## config.mk

```make
export PLATFORM = ihp-sg13g2
export DESIGN_NAME = dmem_port_arbiter
export DESIGN_NICKNAME = d
export VERILOG_FILES = /design/src/rtl/dmem_port_arbiter.sv
export SDC_FILE = /design/constraint.sdc
export NUM_CORES = 1
export LEC_CHECK = 0
export BUFFER_PORTS_ARGS = -buffer_cell sg13g2_buf_2
export CORE_UTILIZATION = 36
export DETAILED_ROUTE_END_ITERATION = 7
export PLACE_DENSITY = 0.88
export SLEW_MARGIN = 20
export SYNTH_ARGS = -nofsm -noshare
export SYNTH_HDL_FRONTEND = slang
export SYNTH_SLANG_ARGS = --single-unit
```

## constraint.sdc

```tcl
create_clock -name clk -period 1.85 [get_ports clk]
set_input_delay 0.2775 -clock clk [delete_from_list [all_inputs] [get_ports clk]]
set_output_delay 0.2775 -clock clk [all_outputs]
set_load 0.05 [all_outputs]
```

## src/rtl/dmem_port_arbiter.sv

```systemverilog
// Shares the single dmem BRAM port between the core (C) and DMA (D) requesters.
// Core has fixed priority; a streak counter guarantees the DMA port a slot.
module dmem_port_arbiter #(
  parameter int ADDR_W       = 14,
  parameter int STARVE_LIMIT = 4
) (
  input  logic              clk,
  input  logic              rst_n,
  input  logic              c_valid,
  output logic              c_ready,
  input  logic [ADDR_W-1:0] c_addr,
  input  logic [31:0]       c_wdata,
  input  logic [3:0]        c_wmask,
  output logic              c_rvalid,
  output logic [31:0]       c_rdata,
  input  logic              d_valid,
  output logic              d_ready,
  input  logic [ADDR_W-1:0] d_addr,
  input  logic [31:0]       d_wdata,
  input  logic [3:0]        d_wmask,
  output logic              d_rvalid,
  output logic [31:0]       d_rdata,
  output logic              mem_en,
  output logic [3:0]        mem_we,
  output logic [ADDR_W-1:0] mem_addr,
  output logic [31:0]       mem_din,
  input  logic [31:0]       mem_dout
);

  localparam logic [3:0] LIMIT = 4'(STARVE_LIMIT);

  logic [3:0]  streak_reg, streak_next;
  logic        rd_pend_reg, rd_owner_reg;
  logic        grant_c, grant_d;
  logic        read_xfer;
  logic [1:0]  rvalid_vec;
  logic [31:0] rdata_vec [2];

  always_comb begin
    grant_c = 1'b0;
    grant_d = 1'b0;
    if (c_valid && (!d_valid || streak_reg < LIMIT)) begin
      grant_c = 1'b1;
    end else if (d_valid) begin
      grant_d = 1'b1;
    end
  end

  assign c_ready = grant_c;
  assign d_ready = grant_d;

  always_comb begin
    mem_en   = grant_c | grant_d;
    mem_we   = 4'b0000;
    mem_addr = '0;
    mem_din  = '0;
    if (grant_c) begin
      mem_we   = c_wmask;
      mem_addr = c_addr;
      mem_din  = c_wdata;
    end else if (grant_d) begin
      mem_we   = d_wmask;
      mem_addr = d_addr;
      mem_din  = d_wdata;
    end
  end

  assign read_xfer = (grant_c && (c_wmask == 4'b0000)) ||
                     (grant_d && (d_wmask == 4'b0000));

  // The streak only counts core wins that actually kept the DMA waiting.
  always_comb begin
    streak_next = streak_reg;
    if (!d_valid || grant_d) begin
      streak_next = 4'd0;
    end else if (grant_c && streak_reg != LIMIT) begin
      streak_next = streak_reg + 4'd1;
    end
  end

  always_ff @(posedge clk or negedge rst_n) begin
    if (!rst_n) begin
      streak_reg   <= 4'd0;
      rd_pend_reg  <= 1'b0;
      rd_owner_reg <= 1'b0;
    end else begin
      streak_reg  <= streak_next;
      rd_pend_reg <= read_xfer;
      if (read_xfer) begin
        rd_owner_reg <= grant_d;
      end
    end
  end

  // Port 0 is the core, port 1 the DMA; only the owner sees the BRAM data.
  for (genvar gi = 0; gi < 2; gi++) begin : g_ret
    assign rvalid_vec[gi] = rd_pend_reg && (rd_owner_reg == 1'(gi));
    assign rdata_vec[gi]  = rvalid_vec[gi] ? mem_dout : 32'd0;
  end

  assign c_rvalid = rvalid_vec[0];
  assign d_rvalid = rvalid_vec[1];
  assign c_rdata  = rdata_vec[0];
  assign d_rdata  = rdata_vec[1];

endmodule

```

Yosys cells after proc, flatten, opt, wreduce, memory -nomap -nowiden

Index checks and enable logic that the tools add are counted.

$add $sub $neg: 1
$lt $le $gt $ge: 1
Equal/unequal tests: 1
Muxes and demuxes: 13
Bitwise operators: 2
Reductions and logical operators: 13

Operator list:

| operator                                                   | number |
|---|---|
| two-way mux 32 bit                                         | 4 |
| two-way mux 14 bit                                         | 2 |
| two-way mux 4 bit                                          | 4 |
| zero test 4 bit                                            | 2 |
| logical AND 1 bit                                          | 6 |
| adder 4 x 1 -> 4 bit, second input constant                | 1 |
| less-than comparator 4 x 3 -> 1 bit, second input constant | 1 |
| inequality test 4 x 3 -> 1 bit, second input constant      | 1 |
| logical OR 1 bit                                           | 3 |
| two-way mux 1 bit                                          | 3 |
| nonzero test 2 bit                                         | 1 |
| zero test 1 bit                                            | 1 |
| NOT 1 bit                                                  | 1 |
| bitwise OR 1 bit                                           | 1 |

Register bits after elaboration: 6
Output and inout bits: 119
Word-level logic and storage cells: 34

Logic depth before layout (Yosys ltp)

Gate-level depths: netlist of the first run.

Depth in word-level cells: 7
Gate-level depth with buffers: 6

Least setup slack after synthesis of the first run

Ideal clock, no wire load.

Kind: in2out
From: in d_valid
To: out mem_addr[2]
Arrival time: 1.075 ns
Data required time: 1.572 ns
Path slack: 0.498 ns
Cell stages on the path: 6
Buffers on the path: 3
Path through: nand2_2 buf_4 and2_1 buf_8 buf_16 o21ai_1

Elaborated cells between the ends (all ways): 8
Those cells by class: mux (5); reduce/logical (3)

RTL lines:

| what               | line | source |
|---|---|---|
| start, declared    | 16   | `input logic d_valid,` |
| zero test 1 bit    | 42   | `if (c_valid && (!d_valid \|\| streak_reg < LIMIT)) begin` |
| logical OR 1 bit   | 42   |  |
| logical AND 1 bit  | 42   |  |
| two-way mux 1 bit  | 42   |  |
| net c_ready        | 10   | `output logic c_ready,` |
| two-way mux 14 bit | 57   | `if (grant_c) begin` |
| end, declared      | 25   | `output logic [ADDR_W-1:0] mem_addr,` |

The timed path passes the listed nets, and every way through them passes these cells.

Worst setup path after layout of the first run

From: reg streak_reg[2]
To: out mem_din[9]

Cells in the longest elaborated chain, start to end: 6
Elaborated cells between the ends (all ways): 7
Those cells by class: order compare (1); mux (4); reduce/logical (2)

Ends and longest elaborated chain:

| what                                  | line | source |
|---|---|---|
| start, declared                       | 32   | `logic [3:0] streak_reg, streak_next;` |
| start signal, assigned                | 87   | `streak_reg <= streak_next;` |
| less-than comparator 4 x 3 -> 1 bit * | 42   |  |
| logical OR 1 bit *                    | 42   |  |
| logical AND 1 bit *                   | 42   |  |
| two-way mux 1 bit                     | 42   |  |
| two-way mux 32 bit                    | 61   | `end else if (grant_d) begin` |
| two-way mux 32 bit *                  | 57   |  |
| end, declared                         | 26   | `output logic [31:0] mem_din,` |

Every way passes the cells marked *; elsewhere a longest branch is shown, timed or not.

==> results of run 1 <==
## worst min-delay path by stage
stage | depth (start not counted) | to | slack (ns)
floorplan | 1 | streak_reg[0] | 0.25
global placement | 1 | streak_reg[0] | 0.26
detailed placement | 1 | streak_reg[0] | 0.28
CTS | 1 | streak_reg[0] | 0.29
global route | 1 | streak_reg[0] | 0.30
finish | 1 | streak_reg[0] | 0.28
## cell usage in the layout, fill, tap and decap left out
master,count
or2_1,1
nand3_1,52
and4_1,1
dfrbpq_1,5
nand2_1,52
nand2b_1,1
nor2b_1,2
inv_1,2
nor2_1,2
xnor2_1,1
buf_2,255
buf_4,3
buf_1,41
and2_1,67
nor4_1,2
a22oi_1,1
o21ai_1,50
nand2_2,1
## routing by layer
| layer | wire, um | share of wire (%) | vias to the layer above |
|---|---|---|---|
| Metal1 | - | - | 1435 |
| Metal3 | 7270 | 54 | 43 |
| Metal2 | 5977 | 44 | 1165 |
| Metal4 | 240 | 1.8 | 0 |
| Metal5 | 0 | 0 | - |
## logic make-up after synthesis
logic type / Yosys count / share of synthesized area, %
AND/OR/NAND/NOR: 181 / 56.61
AO/OA/AOI/OAI: 51 / 16.91
buffers and inverters: 33 / 17.04
flip-flops: 5 / 8.917
XOR/XNOR: 1 / 0.5284
## worst reg2reg max path, stage delays in order (launching register included)
cell and delay [ns]:
dfrbpq_1 0.21, nand2_2 0.12, and2_1 0.18, buf_1 0.16, a22oi_1 0.10
## cell type report
class / count / area [um2] / share of cell area, %
Sequential cell: 5 / 244.9 / 4.954
Inverter: 1 / 5.443 / 0.1101
Timing Repair Buffer: 296 / 2611 / 52.81
Clock inverter: 1 / 5.443 / 0.1101
Clock buffer: 3 / 43.55 / 0.8807
Multi-Input combinational cell: 233 / 2034 / 41.14
## through the flow
| stage | setup WS, ns | area, um2 | hold slack, ns | util (%) |
|---|---|---|---|---|
| finish | 0.3006 | 4944 | 0.2790 | 68.43 |
| detailed placement | 0.3626 | 4895 | 0.2771 | 67.75 |
| floorplan | 0.4980 | 2747 | 0.2513 | - |
| global placement | 0.4178 | 4895 | 0.2641 | 67.75 |
| CTS | 0.3101 | 4944 | 0.2858 | 68.43 |
| global route | 0.1972 | 4944 | 0.2995 | 68.43 |
## where the power goes
part / internal, mW / switching, mW / total (mW)
clock: 0.0605 / 0.0269 / 0.0875
combinational: 0.168 / 0.301 / 0.469
sequential: 0.156 / 0.00340 / 0.159
==> impl_metrics.toml, run 1 <==
[logic_synthesis]
ys_top_cells_by_count = "and2_1, nand2_1, nand3_1"
synth_seq_cells = 5
synth_top_area_share_pct = 22.13
ys_seq_area_share_pct = 8.917
syn-mean-instance-area_um2 = 10.14
yosysWarnings = 1
synth_area_leader_cell = "and2_1"
synth_nets = 407
netlist_area_mm2 = 0.002747
synthesis.instances = 271
synthFlopType = "dfrbpq_1"
synthTopCellsByArea = "and2_1, nand3_1, o21ai_1, nand2_1, dfrbpq_1"
synth.most_common_cell = "and2_1"
synthDistinctLibCells = 20

[layout]
drive_gt1_share_pct = 48.05
fin_cells = 539
area_delta_synth_final_pct = 79.99
diodes = 0
largest_register_ffs = 3
fillers = 424
nets = 676

[clocking]
numClockSinks = 5
tritoncts = "done"
clock_latency_ns = 0.15
h-tree-depth = 1
cts-root-buf = "buf_4"
hold_buffers = 0
cts_setup_buffers = 0
cts_buffers = 3
postCtsResizedCells = 0
clk_pin_slew_worst_paths_ns = 0.03
cts_max_path_buffers = 2

[timing]
drv_fanout = 0
rsz0062_at_grt = "false"
setup_viol = 0
fin_tns_setup_ns = 0
worst_pin_slew_ns = 0.2579
clock.fmax_mhz = 645.4
clock_skew_ns = 0.00001114
relSlewSlack_pct = 89.71
hold_viol_final = 0
finalCritPeriodShare_pct = 83.75
period_needed_ns = 1.549
maxSlewViolCount = 0

[worst_setup_path]
critPathLaunch = "streak_reg[2]"
path_class = "flop to output pin"
cp-end-kind = "output pin"
cp.depth = 6
max_stage_delay_ns = 0.21
crit_family = "buffers and inverters"
worstPathCellList = "nand2_2 > and2_1 > buf_1 > buf_1 > o21ai_1 > buf_2"
cp.arrival_ns = 1.27
cp.required_ns = 1.57
cp.buffers_inverters = 3
setup.worst_path.start_class = "flop"
crit_path_frequent_cell = "buf_1"
cpMaxStageDelayCell = "dfrbpq_1"
timing.rr.start = "streak_reg[2]"
r2r_setup_slack_ns = 0.95
reg2regPathDepth = 4
endpoint = "mem_din[9]"
r2r-end = "rd_owner_reg"
crit_fanout = 8

[global_routing]
grt_usage_pct = 11.14
grt_pass1_wl_um = 18320
metal4_usage_pct = 0
gr-usage-metal3_pct = 20.18
grt_use_metal2_pct = 24.83
grt_antenna_before_repair = 0
grt_pass1_vias = 2653
grt_remaining_overflow = 0
busiest_layer = "Metal2"
grt_max_degree = 9

[routing]
finalWirelength_um = 13490
avgViaCountPerCell = 4.904
wl_per_cell_um = 25.03
final_antenna_net_count = 0
vias = 2643
route.detailed.drc = 0
first_pass_iters = 4
drtIter0Drc = 122

[power_and_ir_drop]
vdd_drop_max_v = 0.001687
fin_total_pwr_mw = 0.7154
p_leak_nw = 177.0
powerDensity_mw_per_mm2 = 144.7

[worst_hold_path]
hold_class = "flop to flop"
min-delay-start = "streak_reg[0]"

[run_status]
status = "complete, no violations"

[die]
tap_cells = 0
num_rows = 22
num_io_pins = 255
coreArea_mm2 = 0.007225
die_y_um = 122.4
die-area_mm2 = 0.01497
fp.dieW_um = 122.4
initial_utilization_pct = 38.02

[place]
io_buffers = 254
routabilityCongestion = 0.6140
place_inst = 535
dp_hpwl_um = 12170

[run]
drv_cap = 0
Note: power is estimated with default switching activity, not from simulation.
==> run 2, diff against run 1 <==
--- a/config.mk
+++ b/config.mk
@@ -6,9 +6,9 @@
 export NUM_CORES = 1
 export LEC_CHECK = 0
 export BUFFER_PORTS_ARGS = -buffer_cell sg13g2_buf_2
-export CORE_UTILIZATION = 36
+export CORE_UTILIZATION = 34
 export DETAILED_ROUTE_END_ITERATION = 7
-export PLACE_DENSITY = 0.88
+export PLACE_DENSITY = 0.84
 export SLEW_MARGIN = 20
 export SYNTH_ARGS = -nofsm -noshare
 export SYNTH_HDL_FRONTEND = slang
==> constraint.sdc (replaced) <==
create_clock -name clk -period 1.43 [get_ports clk]
set_input_delay 0.2145 -clock clk [delete_from_list [all_inputs] [get_ports clk]]
set_output_delay 0.2145 -clock clk [all_outputs]
set_load 0.05 [all_outputs]
==> impl_metrics.toml, run 2 (synthesis gave the netlist of run 1 again) <==
[worst_setup_path]
cpMaxStageDelayCell = "dfrbpq_1"
max_stage_delay_ns = 0.20
cp-end-kind = "output pin"
path_class = "flop to output pin"
cp.arrival_ns = 1.12
crit_path_frequent_cell = "buf_1"
crit_fanout = 8
cp.required_ns = 1.22
worstPathCellList = "nand2_2 > buf_1 > buf_1 > nand3_1 > o21ai_1 > buf_2"
cp.buffers_inverters = 3
setup.worst_path.start_class = "flop"
crit_family = "buffers and inverters"

[timing]
period_needed_ns = 1.339
worst_pin_slew_ns = 0.2500
maxSlewViolCount = 0
setup_viol = 0
finalCritPeriodShare_pct = 93.62
relSlewSlack_pct = 90.03
rsz0062_at_grt = "false"
drv_fanout = 0
clock.fmax_mhz = 746.9
hold_viol_final = 0
fin_tns_setup_ns = 0
clock_skew_ns = 0.0004188

[run_status]
status = "complete, no violations"

[die]
die_y_um = 124.9
initial_utilization_pct = 35.39
fp.dieW_um = 124.9
num_rows = 23
die-area_mm2 = 0.01560
tap_cells = 0
coreArea_mm2 = 0.007762
num_io_pins = 255

[place]
dpl-instance-area_mm2 = 0.004935
dp_hpwl_um = 12630
routabilityCongestion = 0.6154
io_buffers = 254

[global_routing]
grt_pass1_vias = 2722
grt_remaining_overflow = 0
grt_usage_pct = 11.60
grt_max_degree = 9
grt_antenna_before_repair = 0
grt_pass1_wl_um = 19870

[clocking]
clk_pin_slew_worst_paths_ns = 0.03
h-tree-depth = 1
cts-root-buf = "buf_4"
numClockSinks = 5
clock_latency_ns = 0.15
cts_buffers = 3
cts_setup_buffers = 0
tritoncts = "done"
cts_max_path_buffers = 2

[routing]
avgViaCountPerCell = 4.943
first_pass_iters = 4
wl_metal3_um = 7466
final_antenna_net_count = 0
drtIter0Drc = 156
route.detailed.drc = 0
wl_per_cell_um = 25.70
vias = 2679
drt-metal2-wl_um = 6293
routed-wl-metal4_um = 169
finalWirelength_um = 13930

[layout]
drive_gt1_share_pct = 50.00
area_delta_synth_final_pct = 81.97
layout_common_cells = "buf_2, and2_1, nand2_1, nand3_1, o21ai_1"
stdcell_area_mm2 = 0.004999
seqCellArea_um2 = 244.9
diodes = 0
fillers = 461
nets = 679
layout_commonest_cell = "buf_2"
largest_register_ffs = 3
multiInputGateArea_mm2 = 0.002034

[power_and_ir_drop]
power.internal_mw = 0.5030
switching_share_pct = 46.10
powerDensity_mw_per_mm2 = 186.8
p_switching_mw = 0.4303
p_clk_share_pct = 12.1
vdd_drop_max_v = 0.002289
p_leak_nw = 209.4
pwr-share-seq_pct = 22.0
comb_power_share_pct = 65.9

[worst_hold_path]
hold_class = "input port to asynchronous set/reset pin"

[run]
drv_cap = 0
-- run 2: cell count changes in the layout (fill, tap and decap cells not counted), sizes merged --
| cell | before | now |
|---|---|---|
| buf | 299 | 302 |
-- run 2: power by group through the flow --
stage / Clock (mW) / Sequential (mW) / Combinational [mW]
2_1_floorplan: 0 / 0.206 / 0.376
6_report: 0.113 / 0.205 / 0.615
5_1_grt: 0.124 / 0.206 / 0.650
4_1_cts: 0.116 / 0.205 / 0.611
3_5_place_dp: 0 / 0.207 / 0.610
3_3_place_gp: 0 / 0.207 / 0.599
-- run 2: final timing paths --
check	from	endpoint	slack, ns	cells past startpoint
worst max register to register	streak_reg[2]	rd_owner_reg	0.58	5
worst min register to register	streak_reg[0]	streak_reg[0]	0.28	1
worst min-delay path	rst_n	rd_pend_reg	0.26	1
min in group clk	d_valid	streak_reg[2]	0.27	2
max in group asynchronous	rst_n	streak_reg[2]	1.15	1
worst max-delay path	streak_reg[2]	mem_din[7]	0.09	6
-- run 2: what timing repair did --
action / in CTS / in global routing
gates resized for setup: 0 / 6
hold buffers: 0 / 0
endpoints found under the setup margin: 0 / 9
-- run 2: metal layers --
metal   vias to the layer above  part of all wire, %  GRT usage [%]
Metal1                     1438                    -              -
Metal3                       47                   54          21.29
Metal4                        0                  1.2              0
Metal5                        -                    0              0
Metal2                     1194                   45          25.52
-- run 2: metrics by stage --
stage	power (mW)	worst slack, ns	cells	hold slack, ns	utilization, %
5_1_grt	0.9800	0.01103	542	0.2672	64.40
2_1_floorplan	0.5817	0.2040	271	0.2513	-
6_report	0.9336	0.09120	542	0.2642	64.40
4_1_cts	0.9323	0.07888	542	0.2626	64.21
3_3_place_gp	0.8052	0.1451	538	0.2646	63.58
3_5_place_dp	0.8167	0.08498	538	0.2682	63.58
-- run 2: final cells by class --
cell class                 count  area share, %
timing repair buffer         299          53.32
multi-input combinational    233          40.69
inverter                       1         0.1089
clock buffer                   3         0.8711
sequential                     5          4.900
clock inverter                 1         0.1089
